The PDK used here is ASAP7 with modified .lib files: the timing, capacitance and power values were changed, while the .lef, .gds and wire RC files are unchanged. All results below are for the modified .lib, and differ from what the original PDK gives.

$ cat src/rtl/lpc_host_ctrl_pkg.sv
// Shared types and helpers for the LPC host request sequencer.
package lpc_host_ctrl_pkg;

  // Sequencer states, kept beside the host engine's own state names.
  typedef enum logic [2:0] {
    LPC_CTRL_ST_RESET = 3'd0,
    LPC_CTRL_ST_IDLE  = 3'd1,
    LPC_CTRL_ST_FRAME = 3'd2,
    LPC_CTRL_ST_CMD   = 3'd3,
    LPC_CTRL_ST_WAIT  = 3'd4,
    LPC_CTRL_ST_DONE  = 3'd5
  } lpc_ctrl_state_e;

  // The timer must hold whichever of the two load values is larger.
  function automatic int timer_width(input int a, input int b);
    int m;
    m = (a > b) ? a : b;
    return $clog2(m) + 1;
  endfunction

endpackage

$ cat src/rtl/lpc_ctrl_timer.sv
// Loadable down-counter shared by the reset sequence and the WAIT timeout.
// expired_o is high during the last counted cycle (count == 1), so an
// enabled edge seen with expired_o high is the final one of the interval.
module lpc_ctrl_timer #(
  parameter int WIDTH = 7
) (
  input  logic             clk_i,
  input  logic             nrst_i,
  input  logic             load_i,
  input  logic [WIDTH-1:0] load_val_i,
  input  logic             en_i,
  output logic             expired_o
);

  logic [WIDTH-1:0] count_reg;

  // Load has priority; counting stops at zero.
  always_ff @(posedge clk_i or negedge nrst_i) begin
    if (!nrst_i) begin
      count_reg <= '0;
    end else if (load_i) begin
      count_reg <= load_val_i;
    end else if (en_i && (count_reg != '0)) begin
      count_reg <= count_reg - 1'b1;
    end
  end

  assign expired_o = (count_reg == WIDTH'(1));

endmodule

$ cat src/rtl/lpc_host_ctrl.sv
// LPC host request sequencer: accepts single-byte I/O/memory requests,
// drives the host engine's control inputs with the required cycle timing,
// returns read data or a timeout error, and owns LPC reset sequencing.
// Optional feature: define LPC_HOST_CTRL_RETRY_EN to reissue a request once
// (after a full reset sequence) before reporting a timeout error.
module lpc_host_ctrl
  import lpc_host_ctrl_pkg::*;
#(
  parameter int RESET_CYCLES   = 16,
  parameter int TIMEOUT_CYCLES = 64
) (
  input  logic        clk_i,
  input  logic        nrst_i,
  input  logic        req_valid_i,
  output logic        req_ready_o,
  input  logic        req_write_i,
  input  logic        req_mem_i,
  input  logic [15:0] req_addr_i,
  input  logic [7:0]  req_wdata_i,
  output logic        rsp_valid_o,
  output logic [7:0]  rsp_rdata_o,
  output logic        rsp_err_o,
  output logic        ctrl_nrst_o,
  output logic        ctrl_lframe_o,
  output logic        ctrl_rd_status_o,
  output logic        ctrl_wr_status_o,
  output logic        ctrl_memory_cycle_o,
  output logic [15:0] ctrl_addr_o,
  output logic [7:0]  ctrl_data_o,
  input  logic [7:0]  ctrl_data_i,
  input  logic        ctrl_ready_i
);

  localparam int TIMER_W = timer_width(RESET_CYCLES, TIMEOUT_CYCLES);

  lpc_ctrl_state_e state_reg, state_next;
  logic        req_ready_reg, req_ready_next;
  logic        rsp_valid_reg, rsp_valid_next;
  logic [7:0]  rsp_rdata_reg, rsp_rdata_next;
  logic        rsp_err_reg, rsp_err_next;
  logic        nrst_out_reg, nrst_out_next;
  logic        lframe_reg, lframe_next;
  logic        rd_reg, rd_next;
  logic        wr_reg, wr_next;
  logic        mem_reg, mem_next;
  logic [15:0] addr_reg, addr_next;
  logic [7:0]  data_reg, data_next;
  logic        write_reg, write_next;
  logic [7:0]  rdata_cap_reg, rdata_cap_next;
  logic        armed_reg, armed_next;
`ifdef LPC_HOST_CTRL_RETRY_EN
  logic        retry_reg, retry_next;
`endif

  logic               tmr_load;
  logic [TIMER_W-1:0] tmr_val;
  logic               tmr_en;
  logic               tmr_expired;

  lpc_ctrl_timer #(.WIDTH(TIMER_W)) u_timer (
    .clk_i      (clk_i),
    .nrst_i     (nrst_i),
    .load_i     (tmr_load),
    .load_val_i (tmr_val),
    .en_i       (tmr_en),
    .expired_o  (tmr_expired)
  );

  // State and registered-output update.
  always_ff @(posedge clk_i or negedge nrst_i) begin
    if (!nrst_i) begin
      state_reg     <= LPC_CTRL_ST_RESET;
      req_ready_reg <= 1'b0;
      rsp_valid_reg <= 1'b0;
      rsp_rdata_reg <= 8'h00;
      rsp_err_reg   <= 1'b0;
      nrst_out_reg  <= 1'b0;
      lframe_reg    <= 1'b1;
      rd_reg        <= 1'b0;
      wr_reg        <= 1'b0;
      mem_reg       <= 1'b0;
      addr_reg      <= 16'h0000;
      data_reg      <= 8'h00;
      write_reg     <= 1'b0;
      rdata_cap_reg <= 8'h00;
      armed_reg     <= 1'b0;
`ifdef LPC_HOST_CTRL_RETRY_EN
      retry_reg     <= 1'b0;
`endif
    end else begin
      state_reg     <= state_next;
      req_ready_reg <= req_ready_next;
      rsp_valid_reg <= rsp_valid_next;
      rsp_rdata_reg <= rsp_rdata_next;
      rsp_err_reg   <= rsp_err_next;
      nrst_out_reg  <= nrst_out_next;
      lframe_reg    <= lframe_next;
      rd_reg        <= rd_next;
      wr_reg        <= wr_next;
      mem_reg       <= mem_next;
      addr_reg      <= addr_next;
      data_reg      <= data_next;
      write_reg     <= write_next;
      rdata_cap_reg <= rdata_cap_next;
      armed_reg     <= armed_next;
`ifdef LPC_HOST_CTRL_RETRY_EN
      retry_reg     <= retry_next;
`endif
    end
  end

  // Next-state and next-output logic; response fields are single-cycle.
  always_comb begin
    state_next     = state_reg;
    req_ready_next = req_ready_reg;
    rsp_valid_next = 1'b0;
    rsp_rdata_next = 8'h00;
    rsp_err_next   = 1'b0;
    nrst_out_next  = nrst_out_reg;
    lframe_next    = lframe_reg;
    rd_next        = rd_reg;
    wr_next        = wr_reg;
    mem_next       = mem_reg;
    addr_next      = addr_reg;
    data_next      = data_reg;
    write_next     = write_reg;
    rdata_cap_next = rdata_cap_reg;
    armed_next     = armed_reg;
`ifdef LPC_HOST_CTRL_RETRY_EN
    retry_next     = retry_reg;
`endif
    tmr_load       = 1'b0;
    tmr_val        = '0;
    tmr_en         = 1'b0;

    case (state_reg)
      LPC_CTRL_ST_RESET: begin
        if (!armed_reg) begin
          // First cycle of the sequence: start the engine-reset interval.
          tmr_load      = 1'b1;
          tmr_val       = TIMER_W'(RESET_CYCLES);
          armed_next    = 1'b1;
          nrst_out_next = 1'b0;
        end else if (!nrst_out_reg) begin
          tmr_en = 1'b1;
          if (tmr_expired) begin
            nrst_out_next = 1'b1;
          end
        end else begin
          // Engine has had one cycle out of reset.
          armed_next = 1'b0;
`ifdef LPC_HOST_CTRL_RETRY_EN
          if (retry_reg) begin
            lframe_next = 1'b0;
            state_next  = LPC_CTRL_ST_FRAME;
          end else begin
            req_ready_next = 1'b1;
            state_next     = LPC_CTRL_ST_IDLE;
          end
`else
          req_ready_next = 1'b1;
          state_next     = LPC_CTRL_ST_IDLE;
`endif
        end
      end
      LPC_CTRL_ST_IDLE: begin
        if (req_valid_i && req_ready_reg) begin
          req_ready_next = 1'b0;
          write_next     = req_write_i;
          mem_next       = req_mem_i;
          addr_next      = req_addr_i;
          data_next      = req_wdata_i;
          lframe_next    = 1'b0;
          state_next     = LPC_CTRL_ST_FRAME;
        end
      end
      LPC_CTRL_ST_FRAME: begin
        lframe_next = 1'b1;
        rd_next     = ~write_reg;
        wr_next     = write_reg;
        state_next  = LPC_CTRL_ST_CMD;
      end
      LPC_CTRL_ST_CMD: begin
        rd_next    = 1'b0;
        wr_next    = 1'b0;
        tmr_load   = 1'b1;
        tmr_val    = TIMER_W'(TIMEOUT_CYCLES);
        state_next = LPC_CTRL_ST_WAIT;
      end
      LPC_CTRL_ST_WAIT: begin
        // A ready in the final timer cycle still completes the transfer.
        if (ctrl_ready_i) begin
          rdata_cap_next = write_reg ? 8'h00 : ctrl_data_i;
          state_next     = LPC_CTRL_ST_DONE;
        end else begin
          tmr_en = 1'b1;
          if (tmr_expired) begin
            nrst_out_next = 1'b0;
            state_next    = LPC_CTRL_ST_RESET;
`ifdef LPC_HOST_CTRL_RETRY_EN
            if (!retry_reg) begin
              retry_next = 1'b1;
            end else begin
              retry_next     = 1'b0;
              rsp_valid_next = 1'b1;
              rsp_err_next   = 1'b1;
            end
`else
            rsp_valid_next = 1'b1;
            rsp_err_next   = 1'b1;
`endif
          end
        end
      end
      LPC_CTRL_ST_DONE: begin
        rsp_valid_next = 1'b1;
        rsp_rdata_next = rdata_cap_reg;
        req_ready_next = 1'b1;
`ifdef LPC_HOST_CTRL_RETRY_EN
        retry_next     = 1'b0;
`endif
        state_next     = LPC_CTRL_ST_IDLE;
      end
      default: begin
        state_next = LPC_CTRL_ST_RESET;
      end
    endcase
  end

  assign req_ready_o         = req_ready_reg;
  assign rsp_valid_o         = rsp_valid_reg;
  assign rsp_rdata_o         = rsp_rdata_reg;
  assign rsp_err_o           = rsp_err_reg;
  assign ctrl_nrst_o         = nrst_out_reg;
  assign ctrl_lframe_o       = lframe_reg;
  assign ctrl_rd_status_o    = rd_reg;
  assign ctrl_wr_status_o    = wr_reg;
  assign ctrl_memory_cycle_o = mem_reg;
  assign ctrl_addr_o         = addr_reg;
  assign ctrl_data_o         = data_reg;

endmodule

$ cat config.mk
export PLATFORM = asap7
export DESIGN_NAME = lpc_host_ctrl
export DESIGN_NICKNAME = d
export VERILOG_FILES = /design/src/rtl/lpc_host_ctrl_pkg.sv /design/src/rtl/lpc_ctrl_timer.sv /design/src/rtl/lpc_host_ctrl.sv
export SDC_FILE = /design/constraint.sdc
export NUM_CORES = 1
export LEC_CHECK = 0
export BC_NLDM_LIB_FILES = /design/modified/asap7sc7p5t_AO_RVT_FF_nldm_211120.lib /design/modified/asap7sc7p5t_INVBUF_RVT_FF_nldm_220122.lib /design/modified/asap7sc7p5t_OA_RVT_FF_nldm_211120.lib /design/modified/asap7sc7p5t_SIMPLE_RVT_FF_nldm_211120.lib /design/modified/asap7sc7p5t_SEQ_RVT_FF_nldm_220123.lib
export BUFFER_PORTS_ARGS = -buffer_cell BUFx2_ASAP7_75t_R
export CAP_MARGIN = 20
export CELL_PAD_IN_SITES_DETAIL_PLACEMENT = 2
export CELL_PAD_IN_SITES_GLOBAL_PLACEMENT = 2
export CORE_UTILIZATION = 32
export CORNER = BC
export CTS_CLUSTER_SIZE = 25
export DETAILED_ROUTE_END_ITERATION = 7
export PLACE_DENSITY = 0.82
export RECOVER_POWER = 25
export SLEW_MARGIN = 10
export SYNTH_ARGS = -nofsm -noshare
export SYNTH_HDL_FRONTEND = slang
export SYNTH_SLANG_ARGS = --single-unit
$ cat constraint.sdc
# times in ps, capacitances in fF
create_clock -name clk_i -period 210 [get_ports clk_i]
set_input_delay 21 -clock clk_i [delete_from_list [all_inputs] [get_ports clk_i]]
set_output_delay 21 -clock clk_i [all_outputs]
set_load 2 [all_outputs]
$ cat asap7_excerpts/config.mk
# Some lines of asap7/config.mk
# A value set with ?= is a default, which the design's own settings replace.
export DONT_USE_CELLS          = *x1p*_ASAP7* *xp*_ASAP7*
export DONT_USE_CELLS          += SDF* ICG*
export IO_PLACER_H             ?= M4
export IO_PLACER_V             ?= M5
export MIN_ROUTING_LAYER       ?= M2
export MIN_CLK_ROUTING_LAYER   ?= M4
export MAX_ROUTING_LAYER       ?= M7
$ cat asap7_excerpts/tech.lef
# Some lines of asap7/lef/asap7_tech_1x_201209.lef
LAYER M2
  TYPE ROUTING ;
  DIRECTION HORIZONTAL ;
  WIDTH 0.018 ;
  PITCH 0.045 0.036 ;
END M2
LAYER M3
  TYPE ROUTING ;
  DIRECTION VERTICAL ;
  PITCH 0.036 ;
  WIDTH 0.018 ;
END M3
LAYER M4
  TYPE ROUTING ;
  DIRECTION HORIZONTAL ;
  PITCH 0.048 ;
  WIDTH 0.024 ;
END M4
LAYER M5
  TYPE ROUTING ;
  DIRECTION VERTICAL ;
  PITCH 0.048 ;
  WIDTH 0.024 ;
END M5
LAYER M6
  TYPE ROUTING ;
  DIRECTION HORIZONTAL ;
  PITCH 0.064 ;
  WIDTH 0.032 ;
END M6
LAYER M7
  TYPE ROUTING ;
  DIRECTION VERTICAL ;
  PITCH 0.064 ;
  WIDTH 0.032 ;
  TYPE ROUTING ;
  DIRECTION VERTICAL ;
END M7
# Some lines of asap7/lef/asap7sc7p5t_28_R_1x_220121a.lef
SITE asap7sc7p5t
  CLASS CORE ;
  SIZE 0.054 BY 0.270 ;
END asap7sc7p5t
$ cat asap7_excerpts/setRC.tcl
# Some lines of asap7/setRC.tcl
# kohm/um and fF/um, for estimates until the routed wires are extracted.
set_layer_rc -layer M2 -resistance 4.62311E-02 -capacitance 1.84542E-01
set_layer_rc -layer M3 -resistance 3.63251E-02 -capacitance 1.53955E-01
set_layer_rc -layer M4 -resistance 2.03083E-02 -capacitance 1.89434E-01
set_layer_rc -layer M5 -resistance 1.93005E-02 -capacitance 1.71593E-01
set_layer_rc -layer M6 -resistance 1.18619E-02 -capacitance 1.76146E-01
set_layer_rc -layer M7 -resistance 1.25311E-02 -capacitance 1.47030E-01
set_wire_rc -signal -resistance 3.23151E-02 -capacitance 1.73323E-01
set_wire_rc -clock -resistance 5.13971E-02 -capacitance 1.44549E-01
$ cat asap7_excerpts/modified/cells.lib
/* Modified .lib (not the original ASAP7 values) */
/* Excerpt of the modified library that the flow read. It holds, for a selection of cell families,
   the type with the most total area after synthesis of the first run. It also covers part of the
   worst setup path after synthesis of the first run. Some of that path's arcs have their delay
   table, with only the index points near the path's slews and loads. Where several tables fit an
   arc's edges, the slowest sets its delay; tables that set no delay on this path are left out.
   Further tables are examples, with their first few index points only. All files have the units and
   conditions of the first. Everything else is left out. */
/* /design/modified/asap7sc7p5t_AO_RVT_FF_nldm_211120.lib (modified) */
library (asap7sc7p5t_AO_RVT_FF_nldm_211120) {
  delay_model : table_lookup;
  capacitive_load_unit (1,ff);
  leakage_power_unit : "1pW";
  time_unit : "1ps";
  voltage_unit : "1V";
  input_threshold_pct_fall : 50;
  input_threshold_pct_rise : 50;
  nom_voltage : 0.77;
  output_threshold_pct_fall : 50;
  output_threshold_pct_rise : 50;
  slew_lower_threshold_pct_fall : 10;
  slew_lower_threshold_pct_rise : 10;
  slew_upper_threshold_pct_fall : 90;
  slew_upper_threshold_pct_rise : 90;
  lu_table_template (delay_template_7x7_x1) {
    variable_1 : input_net_transition;
    variable_2 : total_output_net_capacitance;
  }
  power_lut_template (power_template_7x7_x1) {
    variable_1 : input_transition_time;
    variable_2 : total_output_net_capacitance;
  }
  cell (AO21x1_ASAP7_75t_R) {
    area : 0.08748;
    leakage_power () {
      value : 56.5904;
    }
    pin (Y) {
      direction : output;
      function : "(A1 * A2) + (B)";
      max_capacitance : 46.08;
      timing () {
        related_pin : "A1";
        timing_sense : positive_unate;
        timing_type : combinational;
        cell_rise (delay_template_7x7_x1) {
          index_1 ("5, 10");
          index_2 ("0.72, 1.44");
          values ( \
            "18.0891, 21.4261", \
            "19.3771, 22.7196" \
          );
        }
      }
      internal_power () {
        related_pin : "B";
        when : "(!A1 * !A2)";
        rise_power (power_template_7x7_x1) {
          index_1 ("5, 10");
          index_2 ("0.72, 1.44");
          values ( \
            "0.150721, 0.157812", \
            "0.143484, 0.149319" \
          );
        }
      }
    }
    pin (A1) {
      direction : input;
      capacitance : 0.514607;
    }
    pin (A2) {
      direction : input;
      capacitance : 0.526364;
    }
    pin (B) {
      direction : input;
      capacitance : 0.526604;
    }
  }
}
/* /design/modified/asap7sc7p5t_INVBUF_RVT_FF_nldm_220122.lib (modified) */
library (asap7sc7p5t_INVBUF_RVT_FF_nldm_211120) {
  lu_table_template (delay_template_7x7_x1) {
    variable_1 : input_net_transition;
    variable_2 : total_output_net_capacitance;
  }
  power_lut_template (power_template_7x7_x1) {
    variable_1 : input_transition_time;
    variable_2 : total_output_net_capacitance;
  }
  cell (BUFx2_ASAP7_75t_R) {
    area : 0.0729;
    leakage_power () {
      value : 92.1973;
    }
    pin (Y) {
      direction : output;
      function : "A";
      max_capacitance : 92.16;
    }
    pin (A) {
      direction : input;
      capacitance : 0.484715;
    }
  }
  cell (BUFx6f_ASAP7_75t_R) {
    area : 0.1458;
    pin (Y) {
      direction : output;
      function : "A";
      max_capacitance : 184.32;
      timing () {
        related_pin : "A";
        timing_sense : positive_unate;
        timing_type : combinational;
        cell_fall (delay_template_7x7_x1) {
          index_1 ("10, 20");
          index_2 ("5.76, 11.52");
          values ( \
            "18.4304, 21.8264", \
            "22.2442, 25.5779" \
          );
        }
      }
    }
    pin (A) {
      direction : input;
      capacitance : 1.11985;
    }
  }
  cell (INVx1_ASAP7_75t_R) {
    area : 0.04374;
    leakage_power () {
      value : 38.4871;
    }
    pin (Y) {
      direction : output;
      function : "!A";
      max_capacitance : 46.08;
      timing () {
        related_pin : "A";
        timing_sense : negative_unate;
        timing_type : combinational;
        cell_rise (delay_template_7x7_x1) {
          index_1 ("5, 10, 20");
          index_2 ("0.72, 1.44, 2.88");
          values ( \
            "5.3025, 7.31871, 11.2668", \
            "6.81146, 9.03558, 12.9658", \
            "8.94693, 11.9012, 16.5565" \
          );
        }
      }
      internal_power () {
        related_pin : "A";
        rise_power (power_template_7x7_x1) {
          index_1 ("5, 10, 20");
          index_2 ("0.72, 1.44, 2.88");
          values ( \
            "0.256027, 0.263684, 0.269967", \
            "0.24651, 0.251118, 0.255783", \
            "0.249834, 0.251635, 0.253137" \
          );
        }
      }
    }
    pin (A) {
      direction : input;
      capacitance : 0.560647;
    }
  }
}
/* /design/modified/asap7sc7p5t_OA_RVT_FF_nldm_211120.lib (modified) */
library (asap7sc7p5t_OA_RVT_FF_nldm_211120) {
  lu_table_template (delay_template_7x7_x1) {
    variable_1 : input_net_transition;
    variable_2 : total_output_net_capacitance;
  }
  cell (OA211x2_ASAP7_75t_R) {
    area : 0.11664;
    pin (Y) {
      direction : output;
      function : "(A1 * B * C) + (A2 * B * C)";
      max_capacitance : 92.16;
      timing () {
        related_pin : "C";
        timing_sense : positive_unate;
        timing_type : combinational;
        when : "(A1 * A2 * B)";
        cell_fall (delay_template_7x7_x1) {
          index_1 ("10, 20, 40");
          index_2 ("2.88, 5.76");
          values ( \
            "54.6478, 62.6528", \
            "60.3318, 68.3108", \
            "72.6091, 80.5652" \
          );
        }
      }
    }
    pin (A1) {
      direction : input;
      capacitance : 0.443756;
    }
    pin (A2) {
      direction : input;
      capacitance : 0.467744;
    }
    pin (B) {
      direction : input;
      capacitance : 0.358354;
    }
    pin (C) {
      direction : input;
      capacitance : 0.366754;
    }
  }
  cell (OA21x2_ASAP7_75t_R) {
    area : 0.10206;
    leakage_power () {
      value : 72.2197;
    }
    pin (Y) {
      direction : output;
      function : "(A1 * B) + (A2 * B)";
      max_capacitance : 92.16;
    }
    pin (A1) {
      direction : input;
      capacitance : 0.507053;
    }
    pin (A2) {
      direction : input;
      capacitance : 0.531762;
    }
    pin (B) {
      direction : input;
      capacitance : 0.521783;
    }
  }
}
/* /design/modified/asap7sc7p5t_SIMPLE_RVT_FF_nldm_211120.lib (modified) */
library (asap7sc7p5t_SIMPLE_RVT_FF_nldm_250407) {
  lu_table_template (delay_template_7x7) {
    variable_1 : input_net_transition;
    variable_2 : total_output_net_capacitance;
  }
  cell (AND2x2_ASAP7_75t_R) {
    area : 0.08748;
    cell_leakage_power : 66.7143;
    leakage_power () {
      value : 66.7143;
    }
    pin (Y) {
      direction : output;
      function : "(A * B)";
      max_capacitance : 92.16;
      timing () {
        related_pin : "A";
        timing_sense : positive_unate;
        timing_type : combinational;
        cell_fall (delay_template_7x7) {
          index_1 ("5, 10, 20");
          index_2 ("1.44, 2.88");
          values ( \
            "21.1481, 24.3745", \
            "23.5804, 26.8069", \
            "28.3365, 31.5645" \
          );
        }
      }
    }
    pin (A) {
      direction : input;
      capacitance : 0.378903;
    }
    pin (B) {
      direction : input;
      capacitance : 0.386597;
    }
  }
  cell (NAND2x1_ASAP7_75t_R) {
    area : 0.08748;
    cell_leakage_power : 54.7671;
    leakage_power () {
      value : 54.7671;
    }
    pin (Y) {
      direction : output;
      function : "(!A) + (!B)";
      max_capacitance : 46.08;
      timing () {
        related_pin : "A";
        timing_sense : negative_unate;
        timing_type : combinational;
        cell_rise (delay_template_7x7) {
          index_1 ("5, 10");
          index_2 ("0.72, 1.44, 2.88");
          values ( \
            "7.98759, 10.0499, 14.0588", \
            "9.6758, 11.7504, 15.7866" \
          );
        }
      }
    }
    pin (A) {
      direction : input;
      capacitance : 0.830815;
    }
    pin (B) {
      direction : input;
      capacitance : 0.832023;
    }
  }
  cell (NOR2x1_ASAP7_75t_R) {
    area : 0.08748;
    cell_leakage_power : 31.6523;
    leakage_power () {
      value : 31.6523;
    }
    pin (Y) {
      direction : output;
      function : "(!A * !B)";
      max_capacitance : 46.08;
      timing () {
        related_pin : "B";
        timing_sense : negative_unate;
        timing_type : combinational;
        cell_fall (delay_template_7x7) {
          index_1 ("5, 10, 20, 40");
          index_2 ("0.72, 1.44, 2.88");
          values ( \
            "5.87988, 7.73974, 11.2822", \
            "7.23561, 9.25377, 12.8308", \
            "8.9865, 11.655, 15.9225", \
            "11.3385, 14.8072, 20.4075" \
          );
        }
      }
    }
    pin (A) {
      direction : input;
      capacitance : 1.13302;
    }
    pin (B) {
      direction : input;
      capacitance : 1.14836;
    }
  }
  cell (OR3x1_ASAP7_75t_R) {
    area : 0.08748;
    cell_leakage_power : 85.9119;
    leakage_power () {
      value : 85.9119;
    }
    pin (Y) {
      direction : output;
      function : "(A) + (B) + (C)";
      max_capacitance : 46.08;
      timing () {
        related_pin : "A";
        timing_sense : positive_unate;
        timing_type : combinational;
        cell_rise (delay_template_7x7) {
          index_1 ("5, 10");
          index_2 ("0.72, 1.44");
          values ( \
            "12.9812, 15.6859", \
            "14.8099, 17.518" \
          );
        }
      }
    }
    pin (A) {
      direction : input;
      capacitance : 0.444513;
    }
    pin (B) {
      direction : input;
      capacitance : 0.416967;
    }
    pin (C) {
      direction : input;
      capacitance : 0.439462;
    }
  }
  cell (TIEHIx1_ASAP7_75t_R) {
    area : 0.04374;
    cell_leakage_power : 1.1416;
    leakage_power () {
      value : 1.1416;
    }
    pin (H) {
      direction : output;
      function : "1";
    }
  }
  cell (XOR2x2_ASAP7_75t_R) {
    area : 0.16038;
    cell_leakage_power : 182.955;
    leakage_power () {
      value : 182.955;
    }
    pin (Y) {
      direction : output;
      function : "(A * !B) + (!A * B)";
      max_capacitance : 92.16;
      timing () {
        related_pin : "B";
        timing_sense : non_unate;
        timing_type : combinational;
        cell_rise (delay_template_7x7) {
          index_1 ("10, 20, 40, 80");
          index_2 ("1.44, 2.88");
          values ( \
            "46.2136, 50.9924", \
            "51.6012, 56.3758", \
            "59.6616, 64.4149", \
            "71.4115, 76.1712" \
          );
        }
      }
    }
    pin (A) {
      direction : input;
      capacitance : 0.965951;
    }
    pin (B) {
      direction : input;
      capacitance : 1.04929;
    }
  }
}
/* /design/modified/asap7sc7p5t_SEQ_RVT_FF_nldm_220123.lib (modified) */
library (asap7sc7p5t_SEQ_RVT_FF_nldm_220123) {
  lu_table_template (delay_template_7x7) {
    variable_1 : input_net_transition;
    variable_2 : total_output_net_capacitance;
  }
  power_lut_template (passive_power_template_7x1) {
    variable_1 : input_transition_time;
  }
  cell (DFFASRHQNx1_ASAP7_75t_R) {
    area : 0.37908;
    leakage_power () {
      value : 129.656;
    }
    pin (QN) {
      direction : output;
      function : "IQN";
      max_capacitance : 46.08;
      timing () {
        related_pin : "CLK";
        timing_sense : non_unate;
        timing_type : rising_edge;
        cell_fall (delay_template_7x7) {
          index_1 ("5, 10");
          index_2 ("0.72, 1.44, 2.88");
          values ( \
            "36.1572, 40.0363, 46.289", \
            "37.6741, 41.5581, 47.8116" \
          );
        }
      }
    }
    pin (CLK) {
      direction : input;
      capacitance : 0.432711;
      internal_power () {
        when : "(!D * !RESETN * !SETN * !QN)";
        rise_power (passive_power_template_7x1) {
          index_1 ("5, 10");
          values ( \
            "0.438195, 0.431855" \
          );
        }
      }
    }
    pin (D) {
      direction : input;
      capacitance : 0.536149;
    }
    pin (RESETN) {
      direction : input;
      capacitance : 0.690502;
    }
    pin (SETN) {
      direction : input;
      capacitance : 1.00144;
    }
    ff (IQN,IQNN) {
      clear : "!SETN";
      clocked_on : "CLK";
      next_state : "!D";
      preset : "!RESETN";
    }
  }
}
Results with the modified .lib:
# The excerpt's cells in the synthesized netlist of the first run
# synth_cells_by_type
cell	count	area_um2
DFFASRHQNx1	60	22.745
AO21x1	39	3.412
INVx1	55	2.406
AND2x2	27	2.362
NOR2x1	15	1.312
BUFx2	12	0.875
OR3x1	10	0.875
OA21x2	7	0.714
XOR2x2	3	0.481
NAND2x1	5	0.437
OA211x2	3	0.350
BUFx6f	2	0.292
TIEHIx1	1	0.044
other types (13)	40	4.505
total	279	40.809

# Cell delays on the worst setup path before layout of the first run
# Ideal clock, no wire load.
# synth_launch
kind	register -> register
launch_clock_arrival_ps	0.0
# synth_arcs
cell	pins	edges	in_slew_ps	load_fF	arc_delay_ps
DFFASRHQNx1	CLK to QN	rise to fall	0.0	1.12	36.8
BUFx6f	A to Y	fall to fall	16.8	5.80	21.0
AND2x2	A to Y	fall to fall	10.5	2.31	25.8
OA211x2	C to Y	fall to fall	14.2	3.22	58.0
XOR2x2	B to Y	fall to rise	27.2	1.15	53.6
NOR2x1	B to Y	rise to fall	15.3	0.53	7.6
# synth_path_end
t_arrival_ps	202.7
required_ps	203.3
setup_slack_ps	0.6

Results with the modified .lib:
==> results of run 1 <==
## final cells by class
| class | count | share of cell area [%] |
|---|---|---|
| Inverter | 56 | 4.42 |
| Timing Repair Buffer | 120 | 17.0 |
| Multi-Input combinational cell | 145 | 25.4 |
| Clock buffer | 15 | 3.59 |
| Sequential cell | 60 | 40.6 |
| Clock inverter | 1 | 0.130 |
| Tie cell | 60 | 4.68 |
| Tap cell | 82 | 4.26 |
## Yosys cell counts (4+ instances only)
library cell,count
NOR2x1,15
OA21x2,7
AO21x1,39
OR2x2,4
AOI211x1,4
AND2x2,27
BUFx2,12
OR3x1,10
NAND2x1,5
INVx1,55
DFFASRHQNx1,60
AND3x1,15
## cell families after synthesis
logic type	synth area share (%)
simple gates	18.7
compound gates	14.7
buf+inv	9.57
xor+xnor	1.18
other cells	0.107
flops	55.7
## where the power goes
part / switching, mW / leakage, nW / internal, mW
sequential: 0.0799 / 4.47 / 0.802
combinational: 0.430 / 16.9 / 0.598
clock: 0.140 / 1.84 / 0.261
total: 0.650 / 23.2 / 1.66
## worst max path at each step
stage                 startpoint                    to  slack [ps]  cells after the start
detailed placement  state_reg[2]      rdata_cap_reg[2]          -5                      5
global placement    state_reg[0]        ctrl_data_o[2]         0.7                      5
global route        state_reg[0]  u_timer.count_reg[6]          -8                      6
floorplan           state_reg[1]  u_timer.count_reg[0]         0.6                      5
finish              state_reg[2]  u_timer.count_reg[1]          -3                      6
CTS                 state_reg[2]  u_timer.count_reg[1]          -3                      6
## what timing repair did
item | in CTS | in global routing
gates resized for setup | 5 | 4
setup buffers | 2 | 0
endpoints found under the hold margin | 26 | 4
hold buffers | 11 | 4
pin swaps | 3 | 5
setup endpoints to repair | 34 | 36
cloned | 0 | 1
## worst register-to-register path, stage delays in order, from the launching register on
cell and delay (ps):
DFFASRHQNx1 53, NOR2x1 12, AO31x2 27, OA211x2 53, BUFx6f 21, AOI211x1 13
OR2x2 22
## layer usage
metal / global-route usage, % / share of wire [%] / vias up
M1: - / - / 1164
M7: 0 / 0 / -
M5: 2.46 / 4.3 / 0
M3: 14.6 / 51 / 151
M4: 2.46 / 5.9 / 59
M2: 14.2 / 39 / 1669
M6: 0 / 0 / 0
## stage by stage
step,setup TNS (ps),hold WS [ps]
2_1_floorplan,0,-4.53
3_3_place_gp,0,36.0
3_5_place_dp,-45.0,37.3
4_1_cts,-22.7,0.0749
5_1_grt,-134,0.224
6_report,-9.74,2.41
==> metrics.md, run 1 <==
| Metric | Value |
|---|---|
| Final setup vio count | 13 |
| Area share of the largest cell type after synthesis | a little under three fifths |
| Core Rows | between 40 and 50 |
| Least-Margin Pin Slew | between 100 and 150 ps |
| Period minus WS final | 213 ps |
| PortBufs | between 70 and 80 |
| CTS sink count | 60 |
| DIE AREA | about 180 µm² |
| FF-to-FF Start | state_reg[2] |
| Largest register FFs | 16 |
| Tot Pwr | 2.31 mW |
| Detail Route Antenna Nets | 0 |
| Clk buf depth | 2 |
| Synth warn | 1 |
| Routed wl M3 | approximately 490 µm |
| Hold path endpoint | ctrl_data_o[5] |
| Final worst path period share | 102% |
| DP HPWL | 738 µm |
| Syn Area/Cell | 0.146 µm² |
| Clock-pin slew on the worst setup and hold paths | ~18 ps |
| Setup WS pre-CTS | -5.28 ps |
| Vias in the first global route | slightly above 3000 |
| Synth Instances | 279 |
| M2 WL | roughly 380 µm |
| R2R Setup Slk | -3 ps |
| Die width | ~13 µm |
| Most area-consuming cells after synthesis | DFFASRHQNx1, AO21x1, INVx1 |
| Worst Skew | approximately 2.5 ps |
| TritonCTS Buffers | 9 |
| Layout area overhead | 37.4% |
| Worst Path Buf+Inv | 1 |
| RSZ-0062 raised after global routing | true |
| Pin count of the biggest net entering global routing | 42 |
| Vias per cell | 5.65 |
| Worst endpoint required time | ~250 ps |
| Leak | 23.2 nW |
| Seq/Total Area, Yosys | about 56% |
| Fin worst setup slack | -3.29 ps |
| DRT Pass-1 Iters | 3 |
| Async S/R FF share, synth | 100% |
| Pins over their slew limit | 0 |
| Footprint of the multi-input gates | roughly 14 µm² |
| Cell area after synthesis | just over 40 µm² |
| Peak supply drop | 11.8 mV |
| Total grt overflow | 0 |
| Family with the most delay on the worst path | compound AO/OA/AOI/OAI gates |
| CTS tree | done |
| Synthesis-stage register bit count | 60 |
| Worst-skew pair later-pin latency | ~54 ps |
| Global Route Usage Sum | under 10% |
| Worst reg-to-reg path cell count | 6 |
| Placed cell count | around 510 |
| Layout cell share with drive strength beyond 1 | between 40 and 50% |
| Fillers | 800 |
| Vias | approximately 3000 |
| Most used flip-flop cell after synthesis | DFFASRHQNx1 |
| Commonest cells after routing, fill and taps aside | BUFx2, DFFASRHQNx1, TIEHIx1 |
| First-pass GRT wire length | ~1500 µm |
| Wirelength, routed | 971 µm |
| Fin. Hold Viols | 0 |
| Cell area after layout | between 50 and 60 µm² |
| Critical Path End Type | flop |
| Worst-path cell with the longest stage delay | DFFASRHQNx1 |
| FF+latch area | 22.7 µm² |
| CTS HTree Levels | 3 |
| Final cell count without fillers | around 540 |
| Hold_sp | req_wdata_i[5] |
| Routed wl M4 | roughly 57 µm |
| Starting DRT DRC Count | slightly above 60 |
| Failing checks | setup timing |
| Commonest non-fill, non-tap cell in the layout | BUFx2 |
| Root buffer cell | BUFx4 |
| Status | finished, violations left |
| CORE AREA | approximately 120 µm² |
| Initial core utilization | 32.8% |
| Min-Delay Path Depth | 3 |
| Io pins | 78 |
| Wire per inst | approximately 1.8 µm |
| Routability cong. | 0.537 |
| Pwr/cell area | slightly above 40000 nW/µm² |
| Cell Chain, Critical Path | NOR2x1 -> AO31x2 -> OA211x2 -> BUFx6f -> AOI211x1 -> OR2x2 |
| Max Cap Viol | 0 |
| Final core utilization | 45.1% |
| Setup CP Type | reg2reg |
| Max_slew headroom | 55.0% |
| Placed inst area | approximately 52 µm² |
| Max stage delay on crit path | roughly 53 ps |
| Achievable Freq | about 4700 MHz |
| R2r endpoint | u_timer.count_reg[1] |
| DRC viols | 0 |
| Die Span Y | roughly 13 µm |
| CP arrival | 254 ps |
| Yosys top cell by area | DFFASRHQNx1 |
| Maximum net fanout on the critical path | 4 |
| # nets final | 490 |
| Min-Delay Path Class | in2reg |
| Synth unique cells | 26 |
| Startpoint Class | flop |
| Ant. Diodes | 0 |
Power figures use the tool's default switching activity.
==> inputs of run 2 (changes only) <==
CTS_BUF_LIST = BUFx4_ASAP7_75t_R BUFx8_ASAP7_75t_R BUFx16f_ASAP7_75t_R   (was default)
clock period = 190 ps   (was 210 ps; I/O delays follow)
Results with the modified .lib:
==> run 2 against run 1 <==
- the run still ends with setup timing unresolved
- via count fell by 0.89%
- critical path depth decreased by 1
- fmax increased by 0.28%
- sequential share of layout area up 0.53 points
- first-iteration DRC count is 29% lower
- clock skew is 0.074 ps higher
- critical path type unchanged
- largest cell class unchanged
- largest power group unchanged
==> metrics.md, run 2 (synthesized netlist as in run 1, its figures left out) <==
| Metric | Value |
|---|---|
| Status | finished, violations left |
| Failing checks | setup timing |
| Setup CP Type | reg2reg |
| Die Span Y | 13.3 µm (unchanged) |
| Maximum net fanout on the critical path | 4 (unchanged) |
| DRC viols | 0 (unchanged) |
| Grt M2 use | 14.4% (+0.21 points) |
| CP arrival | 263 ps (+9 ps) |
| Top Usage Layer GRT | M3 |
| RSZ-0062 raised after global routing | true |
| DIE AREA | 177 µm² (unchanged) |
| DP HPWL | 751 µm (+1.8%) |
| Fillers | 841 (+5.1%) |
| Final cell count without fillers | 535 (-0.74%) |
| Worst Skew | 2.62 ps (+0.0735 ps) |
| CTS HTree Levels | 3 (unchanged) |
| Final setup vio count | 44 (+31) |
| R2r endpoint | u_timer.count_reg[0] |
| Vias | 3016 (-0.89%) |
| Max_slew headroom | 74.4% (+19 points) |
| Layout cell share with drive strength beyond 1 | 40.2% (-0.30 points) |
| Peak supply drop | 12.1 mV (+2.0%) |
| Hold_sp | req_wdata_i[5] |
| DRT Pass-1 Iters | 3 (unchanged) |
| Hold path endpoint | ctrl_data_o[5] |
| Sum of negative setup slack | -737 ps (-727 ps) |
| Ant. Diodes | 0 (unchanged) |
| Critical Path Source | state_reg[2] |
| Global Route Usage Sum | 6.89% (+0.014 points) |
| Achievable Freq | 4700 MHz (+0.28%) |
| Pins over their slew limit | 0 (unchanged) |
| Critical Path End Type | flop |
| Commonest non-fill, non-tap cell in the layout | BUFx2 |
| Root buffer cell | BUFx4 |
| Least-Margin Pin Slew | 81.8 ps (-62.1 ps) |
| Leak | 22.6 nW (-2.5%) |
| Vias in the first global route | 3199 (+3.2%) |
| Wirelength, routed | 961 µm (-1.0%) |
| CTS tree | done |
| Worst reg-to-reg path cell count | 5 (-1) |
| Clk buf depth | 2 (unchanged) |
| Largest register FFs | 16 (unchanged) |
| R2R Setup Slk | -23 ps (-19 ps) |
| GR Layer Usage M4 | 1.99% (-0.47 points) |
| Pwr/cell area | 43800 nW/µm² (+6.4%) |
| Min-Delay Path Depth | 3 (unchanged) |
| Starting DRT DRC Count | 44 (-29%) |
| Fin worst setup slack | -22.7 ps (-19.4 ps) |
| Io pins | 78 (unchanged) |
| PortBufs | 77 (unchanged) |
| TritonCTS Buffers | 9 (unchanged) |
| Die width | 13.3 µm (unchanged) |
| CORE AREA | 124 µm² (unchanged) |
| First-pass GRT wire length | 1550 µm (+0.65%) |
| Vias per cell | 5.64 (-0.15%) |
| GR Util M3 | 14.7% (+0.15 points) |
| # nets final | 490 (unchanged) |
| FF-to-FF Start | state_reg[2] |
| CTS sink count | 60 (unchanged) |
| Pin count of the biggest net entering global routing | 24 (-43%) |
| Worst endpoint required time | 240 ps (-11 ps) |
| Routability cong. | 0.507 (-5.6%) |
| Layout area overhead | 35.7% |
| Min-Delay Path Class | in2reg |
| Commonest cells after routing, fill and taps aside | BUFx2, DFFASRHQNx1, TIEHIx1 |
| Placed cell count | 507 (+0.40%) |
| Max Cap Viol | 0 (unchanged) |
| Worst-skew pair later-pin latency | 54 ps (about the same) |
| Fin. Hold Viols | 0 (unchanged) |
| Period minus WS final | 213 ps (-0.587 ps) |
| Clock-pin slew on the worst setup and hold paths | 17 ps (-2 ps) |
| Final worst path period share | 112% (+10 points) |
| Total grt overflow | 0 (unchanged) |
| Startpoint Class | flop |
| Wire per inst | 1.80 µm (-0.29%) |
| Detail Route Antenna Nets | 0 (unchanged) |
| Core Rows | 41 (unchanged) |
| Initial core utilization | 32.8% (unchanged) |
-- run 2: worst max-delay path by stage --
| stage | slack, ps | cells after the start | endpoint |
|---|---|---|---|
| 2_1_floorplan | -18 | 5 | u_timer.count_reg[0] |
| 3_3_place_gp | -16 | 5 | ctrl_addr_o[13] |
| 3_5_place_dp | -19 | 5 | u_timer.count_reg[0] |
| 4_1_cts | -22 | 5 | u_timer.count_reg[0] |
| 5_1_grt | -29 | 5 | ctrl_addr_o[0] |
| 6_report | -23 | 5 | u_timer.count_reg[0] |
-- run 2: cell type report --
class / count / area [µm²] / area share (%)
clock buffers: 12 / 1.30 / 2.34
multi-input cells: 145 / 14.3 / 25.8
inverters: 56 / 2.51 / 4.53
well taps: 82 / 2.39 / 4.32
flip-flops and latches: 60 / 22.7 / 41.1
repair buffers: 120 / 9.54 / 17.2
tie cells: 60 / 2.62 / 4.74
-- run 2: what timing repair did --
item                       CTS  global route
hold endpoints to repair    32             2
setup endpoints to repair   44            49
setup buffers                2             0
hold buffers                13             2
pin swaps                    7            12
gates resized for setup      7             2
-- run 2: routing by layer --
| layer | wire, µm | vias to the layer above |
|---|---|---|
| M4 | 56 | 58 |
| M7 | 0 | - |
| M5 | 44 | 0 |
| M1 | - | 1160 |
| M2 | 368 | 1663 |
| M6 | 0 | 0 |
| M3 | 491 | 135 |
-- run 2: metrics by stage --
step | hold slack [ps] | utilization, % | power [mW] | instance area (µm²) | setup slack, ps
final | 2.25 | 44.5 | 2.43 | 55.4 | -22.7
after global routing | -0.115 | 44.5 | 2.52 | 55.4 | -29.0
after CTS | 1.26 | 44.5 | 2.45 | 55.4 | -22.1
after detailed placement | 37.6 | 42.4 | 2.11 | 52.8 | -19.1
after global placement | 38.2 | 42.4 | 2.09 | 52.8 | -16.4
after floorplan | -6.53 | - | 1.80 | 43.5 | -18.2
-- run 2: report_power, final --
| part | switching (mW) | internal [mW] |
|---|---|---|
| Sequential | 0.0871 | 0.887 |
| Combinational | 0.478 | 0.667 |
| Clock | 0.133 | 0.175 |
| Total | 0.698 | 1.73 |
-- run 2: worst max-delay path, stage by stage (launching register included) --
cell and delay (ps):
DFFASRHQNx1 49, NOR2x1 13, AO31x2 27, OA211x2 56
XOR2x2 55, NOR2x1 8
